<file path="config.mk">
export PLATFORM = asap7
export DESIGN_NAME = mul8_share_ctrl
export DESIGN_NICKNAME = d
export VERILOG_FILES = /design/src/rtl/mul8_share_ctrl_pkg.sv /design/src/rtl/mul8_share_ctrl_nib_pass_sel.sv /design/src/rtl/wallace.sv /design/src/rtl/mul8_share_ctrl.sv
export SDC_FILE = /design/constraint.sdc
export NUM_CORES = 1
export LEC_CHECK = 0
export BUFFER_PORTS_ARGS = -buffer_cell BUFx2_ASAP7_75t_R
export CAP_MARGIN = 20
export CELL_PAD_IN_SITES_DETAIL_PLACEMENT = 1
export CELL_PAD_IN_SITES_GLOBAL_PLACEMENT = 2
export CORE_ASPECT_RATIO = 1.5
export CORE_MARGIN = 1.5
export CORE_UTILIZATION = 35
export CORNER = BC
export DETAILED_ROUTE_END_ITERATION = 8
export PLACE_DENSITY_LB_ADDON = 0.1
export RECOVER_POWER = 50
export SLEW_MARGIN = 10
export SYNTH_ARGS = -nofsm -noshare
export SYNTH_HDL_FRONTEND = slang
export SYNTH_SLANG_ARGS = --single-unit
</file>
<file path="constraint.sdc">
# times in ps, capacitances in fF
create_clock -name clk -period 1430 [get_ports clk]
set_input_delay 286 -clock clk [delete_from_list [all_inputs] [get_ports clk]]
set_output_delay 286 -clock clk [all_outputs]
set_load 2 [all_outputs]
</file>
<file path="src/rtl/mul8_share_ctrl_pkg.sv">
// Shared constants and operand payload for the shared-multiplier controller.
package mul8_share_ctrl_pkg;

   localparam int unsigned OPND_W   = 8;
   localparam int unsigned NIB_W    = 4;
   localparam int unsigned PASS_CNT = 4;
   localparam int unsigned CNT_W    = 2;
   localparam int unsigned PROD_W   = 2 * OPND_W;
   localparam int unsigned SHIFT_W  = 4;

   localparam logic [1:0] ST_IDLE = 2'd0;
   localparam logic [1:0] ST_CALC = 2'd1;
   localparam logic [1:0] ST_DONE = 2'd2;

   typedef struct packed {
      logic              id;
      logic [OPND_W-1:0] a;
      logic [OPND_W-1:0] b;
   } op_t;

endpackage

</file>
<file path="src/rtl/mul8_share_ctrl_nib_pass_sel.sv">
// Picks the operand nibbles and accumulation shift for the current pass.
module mul8_share_ctrl_nib_pass_sel
   import mul8_share_ctrl_pkg::*;
(
   input  logic [CNT_W-1:0]   cnt,
   input  logic [OPND_W-1:0]  opa,
   input  logic [OPND_W-1:0]  opb,
   output logic [NIB_W-1:0]   nib_a_c,
   output logic [NIB_W-1:0]   nib_b_c,
   output logic [SHIFT_W-1:0] shamt_c
);

   // cnt[0] selects the A nibble, cnt[1] the B nibble
   always_comb begin
      nib_a_c = cnt[0] ? opa[2*NIB_W-1:NIB_W] : opa[NIB_W-1:0];
      nib_b_c = cnt[1] ? opb[2*NIB_W-1:NIB_W] : opb[NIB_W-1:0];
      shamt_c = SHIFT_W'(NIB_W) * (SHIFT_W'(cnt[0]) + SHIFT_W'(cnt[1]));
   end

endmodule

</file>
<file path="src/rtl/wallace.sv">
// Unsigned 4x4 multiplier cell, combinational.
module wallace
   import mul8_share_ctrl_pkg::*;
(
   input  logic [NIB_W-1:0]   a,
   input  logic [NIB_W-1:0]   b,
   output logic [2*NIB_W-1:0] p_c
);

   always_comb begin
      p_c = '0;
      for (int i = 0; i < NIB_W; i++) begin
         if (b[i]) begin
            p_c = p_c + ((2*NIB_W)'(a) << i);
         end
      end
   end

endmodule

</file>
<file path="src/rtl/mul8_share_ctrl.sv">
// Two-requester round-robin front end for an 8x8 multiply built from four
// passes through a single shared 4x4 cell.
module mul8_share_ctrl
   import mul8_share_ctrl_pkg::*;
#(
   parameter int unsigned DATA_W     = 8,
   parameter int unsigned FIRST_PRIO = 0
) (
   input  logic                  clk,
   input  logic                  rst_n,
   input  logic                  req0_valid,
   output logic                  req0_ready,
   input  logic [DATA_W-1:0]     req0_a,
   input  logic [DATA_W-1:0]     req0_b,
   input  logic                  req1_valid,
   output logic                  req1_ready,
   input  logic [DATA_W-1:0]     req1_a,
   input  logic [DATA_W-1:0]     req1_b,
   output logic                  res_valid,
   input  logic                  res_ready,
   output logic [2*DATA_W-1:0]   res_prod,
   output logic                  res_id,
   output logic                  busy
);

   logic [1:0]        state_q, state_d;
   logic              prio_q, prio_d;
   logic [CNT_W-1:0]  cnt_q, cnt_d;
   logic [PROD_W-1:0] acc_q, acc_d;
   op_t               op_q, op_d;
   logic              res_valid_q, res_valid_d;
   logic [PROD_W-1:0] res_prod_q, res_prod_d;
   logic              res_id_q, res_id_d;

   logic              grant0_c, grant1_c;
   logic [NIB_W-1:0]  nib_a_c, nib_b_c;
   logic [SHIFT_W-1:0] shamt_c;
   logic [2*NIB_W-1:0] nib_prod_c;
   logic [PROD_W-1:0] partial_c;

   mul8_share_ctrl_nib_pass_sel u_nib_pass_sel (
      .cnt     (cnt_q),
      .opa     (op_q.a),
      .opb     (op_q.b),
      .nib_a_c (nib_a_c),
      .nib_b_c (nib_b_c),
      .shamt_c (shamt_c)
   );

   wallace u_wallace (
      .a   (nib_a_c),
      .b   (nib_b_c),
      .p_c (nib_prod_c)
   );

   assign partial_c = PROD_W'(nib_prod_c) << shamt_c;

   // Next-state, arbitration and accumulation
   always_comb begin
      state_d     = state_q;
      prio_d      = prio_q;
      cnt_d       = cnt_q;
      acc_d       = acc_q;
      op_d        = op_q;
      res_valid_d = res_valid_q;
      res_prod_d  = res_prod_q;
      res_id_d    = res_id_q;
      grant0_c    = 1'b0;
      grant1_c    = 1'b0;

      case (state_q)
         ST_IDLE: begin
            grant0_c = rst_n && req0_valid && (!prio_q || !req1_valid);
            grant1_c = rst_n && req1_valid && ( prio_q || !req0_valid);
            if (grant0_c || grant1_c) begin
               op_d.id = grant1_c;
               op_d.a  = grant1_c ? req1_a : req0_a;
               op_d.b  = grant1_c ? req1_b : req0_b;
               acc_d   = '0;
               cnt_d   = '0;
               prio_d  = !grant1_c;
               state_d = ST_CALC;
            end
         end
         ST_CALC: begin
            acc_d = acc_q + partial_c;
            cnt_d = cnt_q + CNT_W'(1);
            if (cnt_q == CNT_W'(PASS_CNT - 1)) begin
               res_prod_d  = acc_q + partial_c;
               res_id_d    = op_q.id;
               res_valid_d = 1'b1;
               state_d     = ST_DONE;
            end
         end
         ST_DONE: begin
            if (res_ready) begin
               res_valid_d = 1'b0;
               state_d     = ST_IDLE;
            end
         end
         default: state_d = ST_IDLE;
      endcase
   end

   always_ff @(posedge clk) begin
      if (!rst_n) begin
         state_q     <= ST_IDLE;
         prio_q      <= 1'(FIRST_PRIO);
         cnt_q       <= '0;
         acc_q       <= '0;
         op_q        <= '0;
         res_valid_q <= 1'b0;
         res_prod_q  <= '0;
         res_id_q    <= 1'b0;
      end else begin
         state_q     <= state_d;
         prio_q      <= prio_d;
         cnt_q       <= cnt_d;
         acc_q       <= acc_d;
         op_q        <= op_d;
         res_valid_q <= res_valid_d;
         res_prod_q  <= res_prod_d;
         res_id_q    <= res_id_d;
      end
   end

   assign req0_ready = grant0_c;
   assign req1_ready = grant1_c;
   assign res_valid  = res_valid_q;
   assign res_prod   = res_prod_q;
   assign res_id     = res_id_q;
   assign busy       = (state_q != ST_IDLE);

endmodule

</file>
==> summary.txt, run 1 <==
Setup path
  – Critical Path End Type: output port
  – Buf/Inv on CP: 2
  – Crit start category: primary input
  – Crit path cell chain: BUFx2 > NAND2x1 > AO21x1 > NOR2x1 > BUFx2
  – Setup CP Type: primary input to output port
  – CP arrival: 479 ps
  – Delay-heaviest family, CP: buffers and inverters
  – Crit path max-delay cell type: BUFx2
  – CP Max Fanout: 47
  – Most used cell, CP: BUFx2
  – Crit path required time: 1144 ps
  – Max incr delay on CP: 48 ps

GRT
  – Number of global-route vias before repair: 4589
  – Grt ovf: 0
  – Total track usage: 0.0687
  – Global-route wire length before repair: 2370 µm
  – Largest net degree at the start of global routing: 48

Drt
  – DRT Pass-1 Iters: 3
  – DRC errors left: 0
  – Vias: 4562
  – Routed Antenna Nets: 0
  – Vias per cell: 6.83
  – Routed wire length: 1490 µm
  – Initial detailed-routing violation count: 78
  – Routed WL per cell: 2.24 µm

Placed design
  – GP Congestion: 0.536
  – DP HPWL: 1190 µm
  – Post-DP Area: 67.5 µm²
  – PortBufs: 57

Clock network
  – Clock-pin slew on the worst setup and hold paths: 24 ps
  – Root Driver: BUFx4
  – CTS resizes: 0
  – CTS tree: built
  – Buffer depth of the longest clock path: 2
  – Post-CTS setup buffers: 0
  – Sink Count: 56
  – H-tree levels: 2
  – CTS Hold Bufs: 0
  – Total CTS buffers: 5
  – Clk Latency, worst-skew pair: 47 ps

Logic synthesis
  – Yosys reg bits: 56
  – Syn Inst Count: 513
  – Post-synth top cells: INVx1 (58), DFFHQNx1 (56), OA21x2 (38)
  – Asr flop ratio synth: 0
  – Most frequent cell after synthesis: INVx1
  – Register area share after synthesis: 0.263
  – Yosys warning count: 1
  – Syn nets: 559
  – Avg Cell Area, Syn: 0.121 µm²
  – Yosys top cell by area: DFFHQNx1
  – Mapped cell area: 62.1 µm²
  – Dominant synthesized flop cell: DFFHQNx1
  – Share of the synthesized area in the top cell type: 0.263
  – Netlist cell types: 44
  – Synth top area cells: DFFHQNx1 (26%), OA21x2 (6.2%), AND2x2 (5.2%)

Power
  – Leakage: 44.1 nW
  – Portion of total power attributed to sequential cells: 0.475
  – Combinational share of power: 0.290
  – Worst IR Drop VDD: 0.717 mV
  – Clock Power Share: 0.235
  – Int Pwr: 0.0893 mW
  – Power density cells: 1990 nW/µm²
  – Switch Pwr: 0.0463 mW
  – Net Sw Frac: 0.341

Final layout
  – P&R area growth vs syn: 9.91%
  – Design area: 68.2 µm²
  – Diodes inserted: 0
  – Share of cells above drive strength 1: 0.389
  – Nets@finish: 595

Floorplan
  – I/O pins: 58
  – Core area: 173 µm²
  – Row count: 59
  – Die Y: 19.3 µm
  – Die width: 13.9 µm
  – Die area: 268 µm²
  – Initial core utilization: 0.359

Timing
  – Fin crit period: 765 ps
  – Pins over their slew limit: 0
  – Worst-Margin Slew: 157 ps
  – Final hold violations: 0
  – Worst Skew: 3.56 ps
  – Relative max-transition margin: 0.508
  – Final TNS setup: 0 ps
  – RSZ-0062 raised after global routing: no
  – Tcrit/Tclk final: 0.535
  – F_max: 1310 MHz
  – Final setup viols: 0
  – Worst Hold Slack: 41.4 ps

Outcome
  – Status: finished, final reports clean

Flow run
  – Max Cap Viol: 0

Hold path
  – HP Class: register to register
==> cells in the final DEF, fill, tap and decap left out, drive strengths merged, types with 2 or more instances in the layout <==
| master | count |
|---|---|
| OA21 | 38 |
| NAND2 | 37 |
| OR3 | 18 |
| AO211 | 2 |
| BUF | 63 |
| AOI21 | 21 |
| AND5 | 2 |
| AND4 | 2 |
| AO221 | 7 |
| DFFHQN | 56 |
| AND3 | 22 |
| OR4 | 6 |
| AO21 | 29 |
| AO22 | 18 |
| MAJ | 5 |
| XNOR2 | 12 |
| INV | 64 |
| NOR2 | 29 |
| AO32 | 12 |
| OA31 | 2 |
| AOI22 | 4 |
| OR2 | 10 |
| AO31 | 3 |
| FA | 9 |
| XOR2 | 6 |
| AND2 | 37 |
| AOI211 | 4 |
| OA211 | 24 |
==> routing by layer <==
metal	track usage	part of all wire	wire, µm	vias to the layer above
M1	-	-	-	1846
M2	0.128	0.36	542	2569
M3	0.167	0.57	858	111
M4	0.0164	0.035	53	36
M5	0.0168	0.025	38	0
M6	0	0	0	0
M7	0	0	0	-
==> final timing paths <==
path	start	endpoint	slack [ps]	depth (start not counted)
worst min-delay path	res_prod[12]	res_prod[12]	41	1
worst min register to register	res_prod[12]	res_prod[12]	41	1
worst max register to register	cnt_q[1]	acc_q[14]	673	25
worst max-delay path	rst_n	req1_ready	665	5
==> worst reg2reg max path, stage delays in order (launching register included) <==
cell	delay (ps)
DFFHQNx1	74
INVx1	64
AO21x1	49
OR4x1	31
AO221x2	32
NAND2x1	17
FAx1	21
FAx1	65
NAND2x1	17
OA21x2	20
FAx1	29
INVx1	12
AOI221x1	29
AND2x2	26
AO21x1	15
AO32x1	27
FAx1	26
INVx1	17
FAx1	28
MAJx2	27
AOI21x1	9
OA21x2	21
AO221x1	28
AO22x1	27
NAND2x1	14
AO221x1	23
==> through the flow <==
step | setup WS, ps | std cells | util | power (mW)
floorplan | 766 | 513 | - | 0.101
global placement | 665 | 660 | 0.390 | 0.106
detailed placement | 662 | 660 | 0.390 | 0.106
CTS | 662 | 668 | 0.395 | 0.137
global route | 645 | 668 | 0.395 | 0.140
finish | 665 | 668 | 0.395 | 0.136
==> area by class of cell <==
| cell class | count | area [µm²] |
|---|---|---|
| tap | 118 | 3.44 |
| inverter | 62 | 2.86 |
| clock buffer | 6 | 0.583 |
| timing repair buffer | 57 | 4.16 |
| multi-input combinational | 367 | 40.7 |
| fill | 1114 | 105 |
| sequential | 56 | 16.3 |
| clock inverter | 2 | 0.190 |
==> registers in the layout (all words and copies together) (netlist names) <==
name       flops
acc_q         16
cnt_q          2
op_q          17
prio_q         1
res_id         1
res_prod      16
res_valid      1
state_q        2
==> power by group through the flow <==
stage / Clock (mW) / Sequential (mW) / Combinational, mW
2_1_floorplan: 0 / 0.0657 / 0.0352
3_3_place_gp: 0 / 0.0668 / 0.0394
3_5_place_dp: 0 / 0.0668 / 0.0396
4_1_cts: 0.0328 / 0.0644 / 0.0397
5_1_grt: 0.0343 / 0.0646 / 0.0412
6_report: 0.0319 / 0.0643 / 0.0393
==> cells by family (layout without fill, tap and decap cells) <==
| family | Yosys count | in the layout | share of synthesized area |
|---|---|---|---|
| AO/OA/AOI/OAI | 170 | 170 | 0.328 |
| adder cells (fa/ha/maj) | 14 | 14 | 0.0402 |
| XOR/XNOR | 18 | 18 | 0.0465 |
| buffers and inverters | 90 | 127 | 0.0817 |
| AND/OR/NAND/NOR | 165 | 165 | 0.240 |
| flip-flops | 56 | 56 | 0.263 |
No activity file was read; power rests on OpenSTA's default activity.
==> run 2, diff against run 1 <==
Settings changed: ABC_AREA set to 1, CORE_UTILIZATION 35 to 34.
Clock period 1430 ps to 670 ps, I/O delays scaled along.
==> summary.txt, run 2 <==
Final layout
  – Diodes inserted: 0 (unchanged)
  – Most frequent cells in the layout: INVx1 (114), BUFx2 (58), DFFHQNx1 (56)
  – Max reg flops: 17 (unchanged)
  – Most common cell after layout, fill and taps aside: INVx1
  – Post-route insts no fill: 761 (+14%)
  – Share of cells above drive strength 1: 0.309 (-0.0798)
  – Fin util: 0.386 (-0.00838)
  – P&R area growth vs syn: 11.0%
  – Largest Register: op_q
  – Nets@finish: 682 (+15%)

Clock network
  – CTS tree: built
  – CTS resizes: 0 (unchanged)
  – Total CTS buffers: 5 (unchanged)
  – Post-CTS setup buffers: 0 (unchanged)
  – Root Driver: BUFx4
  – Clk Latency, worst-skew pair: 47 ps (about the same)
  – Clock-pin slew on the worst setup and hold paths: 24 ps (about the same)
  – CTS Hold Bufs: 0 (unchanged)
  – Sink Count: 56 (unchanged)
  – Buffer depth of the longest clock path: 2 (unchanged)
  – H-tree levels: 2 (unchanged)

Setup path
  – Max incr delay on CP: 77 ps (+29 ps)
  – CP arrival: 659 ps (+180 ps)
  – Worst reg2reg setup slack: 46 ps (-627 ps)
  – Critical Path End Type: register
  – Crit path required time: 705 ps (-439 ps)
  – Setup CP Type: register to register
  – Crit start category: register
  – CP Max Fanout: 13 (-72%)
  – Crit path max-delay cell type: DFFHQNx1

Logic synthesis
  – Syn Inst Count: 591 (+15%)
  – Post-synth top cells: INVx1 (114), DFFHQNx1 (56), NAND2x1 (55)
  – Syn nets: 637 (+14%)
  – Dominant synthesized flop cell: DFFHQNx1
  – Avg Cell Area, Syn: 0.112 µm² (-7.2%)
  – Netlist cell types: 30 (-32%)
  – Yosys warning count: 1 (unchanged)
  – Synth top area cells: DFFHQNx1 (25%), AOI21x1 (8.4%), INVx1 (7.5%)
  – Register area share after synthesis: 0.246 (-0.0169)
  – Most frequent cell after synthesis: INVx1
  – Yosys top cell by area: DFFHQNx1
  – Yosys reg bits: 56 (unchanged)
  – Share of the synthesized area in the top cell type: 0.246 (-0.0169)
  – Mapped cell area: 66.4 µm² (+6.9%)
  – Asr flop ratio synth: 0 (unchanged)

Timing
  – Worst Skew: 3.32 ps (-0.232 ps)
  – PnR worst setup slack: 46.3 ps (-619 ps)
  – Worst-Margin Slew: 122 ps (-35.8 ps)
  – Final hold violations: 0 (unchanged)
  – Fin crit period: 624 ps
  – Final setup viols: 0 (unchanged)
  – RSZ-0062 raised after global routing: no
  – Tcrit/Tclk final: 0.931
  – Pins over their slew limit: 0 (unchanged)
  – F_max: 1600 MHz
  – Final TNS setup: 0 ps (unchanged)
  – Relative max-transition margin: 0.620 (+0.112)

Placed design
  – PortBufs: 57 (unchanged)
  – Dpl ws: 43.5 ps (-619 ps)
  – DP HPWL: 1350 µm (+14%)
  – GP Congestion: 0.524 (-2.2%)
  – Placed insts: 753 (+14%)

Drt
  – Vias: 4586 (+0.53%)
  – Initial detailed-routing violation count: 30 (-62%)
  – Routed wire length: 1570 µm (+5.4%)
  – Vias per cell: 6.03 (-12%)
  – Routed WL per cell: 2.07 µm (-7.5%)
  – Routed Antenna Nets: 0 (unchanged)
  – DRC errors left: 0 (unchanged)
  – DRT Pass-1 Iters: 2 (-1)

Floorplan
  – Row count: 62 (+5.1%)
  – I/O pins: 58 (unchanged)
  – Die area: 290 µm² (+8.1%)
  – Die width: 14.4 µm (+3.8%)
  – Core area: 191 µm² (+10%)
  – Die Y: 20.1 µm (+4.1%)
  – Initial core utilization: 0.348 (-0.0112)

Flow run
  – Max Cap Viol: 0 (unchanged)

Power
  – Power density cells: 4130 nW/µm² (+110%)
  – Total power: 0.304 mW (+120%)
  – Leakage: 47.5 nW (+7.6%)
  – Worst IR Drop VDD: 1.49 mV (+110%)

GRT
  – Number of global-route vias before repair: 4724 (+2.9%)
  – Global-route wire length before repair: 2490 µm (+5.4%)
  – Total track usage: 0.0680 (-0.000744)
  – Grt ovf: 0 (unchanged)
  – Largest net degree at the start of global routing: 47 (-2.1%)

Outcome
  – Status: finished, final reports clean

Hold path
  – HP Class: register to register
-- run 2: where the power goes --
part	internal, mW	switching [mW]
combinational	0.0341	0.0562
clock	0.0317	0.0452
sequential	0.132	0.00451
-- run 2: logic make-up after synthesis --
logic type	count (synthesis)	synth area share
DFF	56	0.246
adders and majority gates	10	0.0297
AOI/OAI and AO/OA	179	0.294
buffers and inverters	144	0.110
and+or+nand+nor	182	0.271
xor gates and xnor gates	20	0.0486
-- run 2: final timing paths --
| path | startpoint | endpoint | depth (start not counted) |
|---|---|---|---|
| hold reg to reg | res_prod[15] | res_prod[15] | 2 |
| hold / removal | res_prod[15] | res_prod[15] | 2 |
| setup reg to reg | cnt_q[0] | acc_q[14] | 27 |
| setup / recovery | cnt_q[0] | acc_q[14] | 27 |
-- run 2: worst max-delay path, delay by kind of cell (launching register included) --
family / cells / cell delay, ps
AND/OR/NAND/NOR: 6 / 103
adder cells (fa/ha/maj): 5 / 158
buffers and inverters: 6 / 84
AO/OA/AOI/OAI: 10 / 183
flip-flops: 1 / 77
-- run 2: routing by layer --
| layer | wire [µm] | GRT usage | share of wire |
|---|---|---|---|
| M2 | 540 | 0.120 | 0.34 |
| M3 | 935 | 0.171 | 0.59 |
| M4 | 57 | 0.0178 | 0.036 |
| M5 | 40 | 0.0134 | 0.025 |
| M6 | 0 | 0 | 0 |
| M7 | 0 | 0 | 0 |
-- run 2: layout make-up --
| type | instances | area, µm² |
|---|---|---|
| multi-input cells | 391 | 42.7 |
| flip-flops and latches | 56 | 16.3 |
| clock buffers | 7 | 0.816 |
| fillers | 1258 | 117 |
| clock inverters | 1 | 0.321 |
| well taps | 124 | 3.62 |
| repair buffers | 59 | 4.33 |
| inverters | 123 | 5.54 |
-- run 2: through the flow --
stage | hold WS (ps) | instance area [µm²]
finish | 46.1 | 73.7
global route | 48.0 | 73.7
CTS | 46.4 | 73.7
detailed placement | 45.4 | 72.5
global placement | 45.3 | 72.5
floorplan | 44.1 | 66.4
==> run 3, diff against run 2 <==
Settings changed: BUFFER_PORTS_ARGS -buffer_cell BUFx2_ASAP7_75t_R to not set, CORE_UTILIZATION 34 to 35, DONT_BUFFER_PORTS set to 1, GPL_TIMING_DRIVEN set to 0.
==> summary.txt, run 3 (synthesis results as in run 2) <==
Outcome
  – Status: finished, final reports clean

Setup path
  – Setup CP Type: register to register
  – Crit start category: register
  – CP Max Fanout: 10 (-3)
  – Max incr delay on CP: 54 ps (-23 ps)
  – Critical Path End Type: register
  – Delay-heaviest family, CP: adder cells
  – Buf/Inv on CP: 7 (+1)
  – Crit path required time: 709 ps (+4 ps)
  – Crit path max-delay cell type: DFFHQNx1
  – CP arrival: 661 ps (+2 ps)

Placed design
  – PortBufs: 0 (-100%)
  – DP HPWL: 1330 µm (-1.2%)
  – GP Congestion: 0.532 (+1.5%)

Timing
  – F_max: 1610 MHz (+0.29%)
  – Final setup viols: 0 (unchanged)
  – Fin crit period: 622 ps (-1.78 ps)
  – Worst-Margin Slew: 82.4 ps (-39.1 ps)
  – RSZ-0062 raised after global routing: no
  – Relative max-transition margin: 0.742 (+0.122)
  – Pins over their slew limit: 0 (unchanged)
  – Final hold violations: 0 (unchanged)
  – Worst Skew: 4.33 ps (+1.00 ps)
  – Final TNS setup: 0 ps (unchanged)
  – Tcrit/Tclk final: 0.928 (-0.00265)

Clock network
  – CTS resizes: 0 (unchanged)
  – Root Driver: BUFx4
  – Buffer depth of the longest clock path: 2 (unchanged)
  – Sink Count: 56 (unchanged)
  – Total CTS buffers: 5 (unchanged)
  – Post-CTS setup buffers: 0 (unchanged)
  – CTS Hold Bufs: 0 (unchanged)
  – Clock-pin slew on the worst setup and hold paths: 26 ps (+2 ps)
  – H-tree levels: 2 (unchanged)
  – CTS tree: built
  – Clk Latency, worst-skew pair: 47 ps (about the same)

GRT
  – GR Util M2: 0.124 (+0.00331)
  – M3 usage: 0.173 (+0.00234)
  – Number of global-route vias before repair: 4592 (-2.8%)
  – Global-route wire length before repair: 2430 µm (-2.7%)
  – Largest net degree at the start of global routing: 18 (-62%)
  – Grt ovf: 0 (unchanged)
  – GR Util M4: 0.0170 (-0.000840)
  – Total track usage: 0.0691 (+0.00113)
  – Global routing's busiest layer: M3

Final layout
  – Largest Register: op_q
  – Diodes inserted: 0 (unchanged)
  – Reg area: 16.3 µm² (unchanged)
  – Share of cells above drive strength 1: 0.264 (-0.0455)
  – Max reg flops: 17 (unchanged)
  – Fin util: 0.378 (-0.00851)
  – Most frequent cells in the layout: INVx1 (114), NAND2x1 (56), DFFHQNx1 (56)
  – Area occupied by multi-input gates: 42.7 µm² (-0.14%)
  – # fillers: 1232 (-2.1%)
  – Most common cell after layout, fill and taps aside: INVx1
  – P&R area growth vs syn: 6.53%
  – Nets@finish: 644 (-5.6%)

Floorplan
  – Die area: 283 µm² (-2.3%)
  – Row count: 62 (unchanged)
  – Die width: 14.2 µm (-1.1%)
  – Core area: 187 µm² (-1.9%)
  – I/O pins: 58 (unchanged)
  – Die Y: 19.9 µm (-1.2%)
  – Initial core utilization: 0.355 (+0.00672)

Drt
  – Routed Antenna Nets: 0 (unchanged)
  – Vias per cell: 6.22 (+3.1%)
  – Routed wire length: 1550 µm (-1.4%)
  – Initial detailed-routing violation count: 66 (+120%)
  – DRT Pass-1 Iters: 3 (+1)
  – Routed WL per cell: 2.15 µm (+3.8%)
  – Vias: 4494 (-2.0%)
  – DRC errors left: 0 (unchanged)

Flow run
  – Max Cap Viol: 0 (unchanged)

Power
  – Leakage: 45.9 nW (-3.4%)
  – Worst IR Drop VDD: 2.23 mV (+50%)
  – Power density cells: 4130 nW/µm² (about the same)

Hold path
  – HP Class: register to register
-- run 3: changes by cell type in the layout (fill, tap and decap cells not counted) --
cell,change
BUFx12,-1
BUFx2,-38
BUFx3,-2
INVx3,+1
NAND2x2,-1
BUFx4f,+1
CKINVDCx5p33,-1
NAND2x1,+1
INVx6,+1
BUFx12f,+1
-- run 3: per-stage QoR --
| stage | area, µm² | hold WS [ps] | power (mW) | instances | setup slack, ps |
|---|---|---|---|---|---|
| finish | 70.7 | 46.5 | 0.292 | 723 | 48.1 |
| CTS | 70.7 | 46.7 | 0.296 | 723 | 42.8 |
| detailed placement | 70.0 | 45.7 | 0.232 | 715 | 43.3 |
| global placement | 70.0 | 45.2 | 0.231 | 715 | 50.9 |
| global route | 70.7 | 48.8 | 0.303 | 723 | 17.4 |
| floorplan | 66.4 | 44.1 | 0.220 | 591 | 106 |
-- run 3: layout make-up --
type,instances,area share
well taps,124,0.0512
clock buffers,6,0.00825
plain buffers,21,0.0250
clock inverters,2,0.00268
inverters,123,0.0784
flip-flops and latches,56,0.231
multi-input cells,391,0.604
-- run 3: worst paths after layout --
path	from	to	slack, ps	depth (start not counted)
setup / recovery	cnt_q[0]	res_prod[12]	48	28
hold / removal	res_prod[12]	res_prod[12]	47	2
hold reg to reg	res_prod[12]	res_prod[12]	47	2
setup reg to reg	cnt_q[0]	res_prod[12]	48	28
-- run 3: report_power, final --
part | switching [mW] | internal, mW
logic | 0.0566 | 0.0327
registers | 0.00334 | 0.132
clock network | 0.0446 | 0.0224
-- run 3: routing by layer --
layer / up-vias / wire [µm]
M1: 1879 / -
M2: 2467 / 540
M3: 120 / 908
M4: 28 / 58
M5: 0 / 44
M6: 0 / 0
M7: - / 0
-- run 3: worst reg2reg max path: cells and delay by family, from the launching register on --
kind,cells,stage delay [ps]
buffers and inverters,7,112
AOI/OAI and AO/OA,9,164
adders and majority gates,5,164
DFF,1,54
and+or+nand+nor,7,120
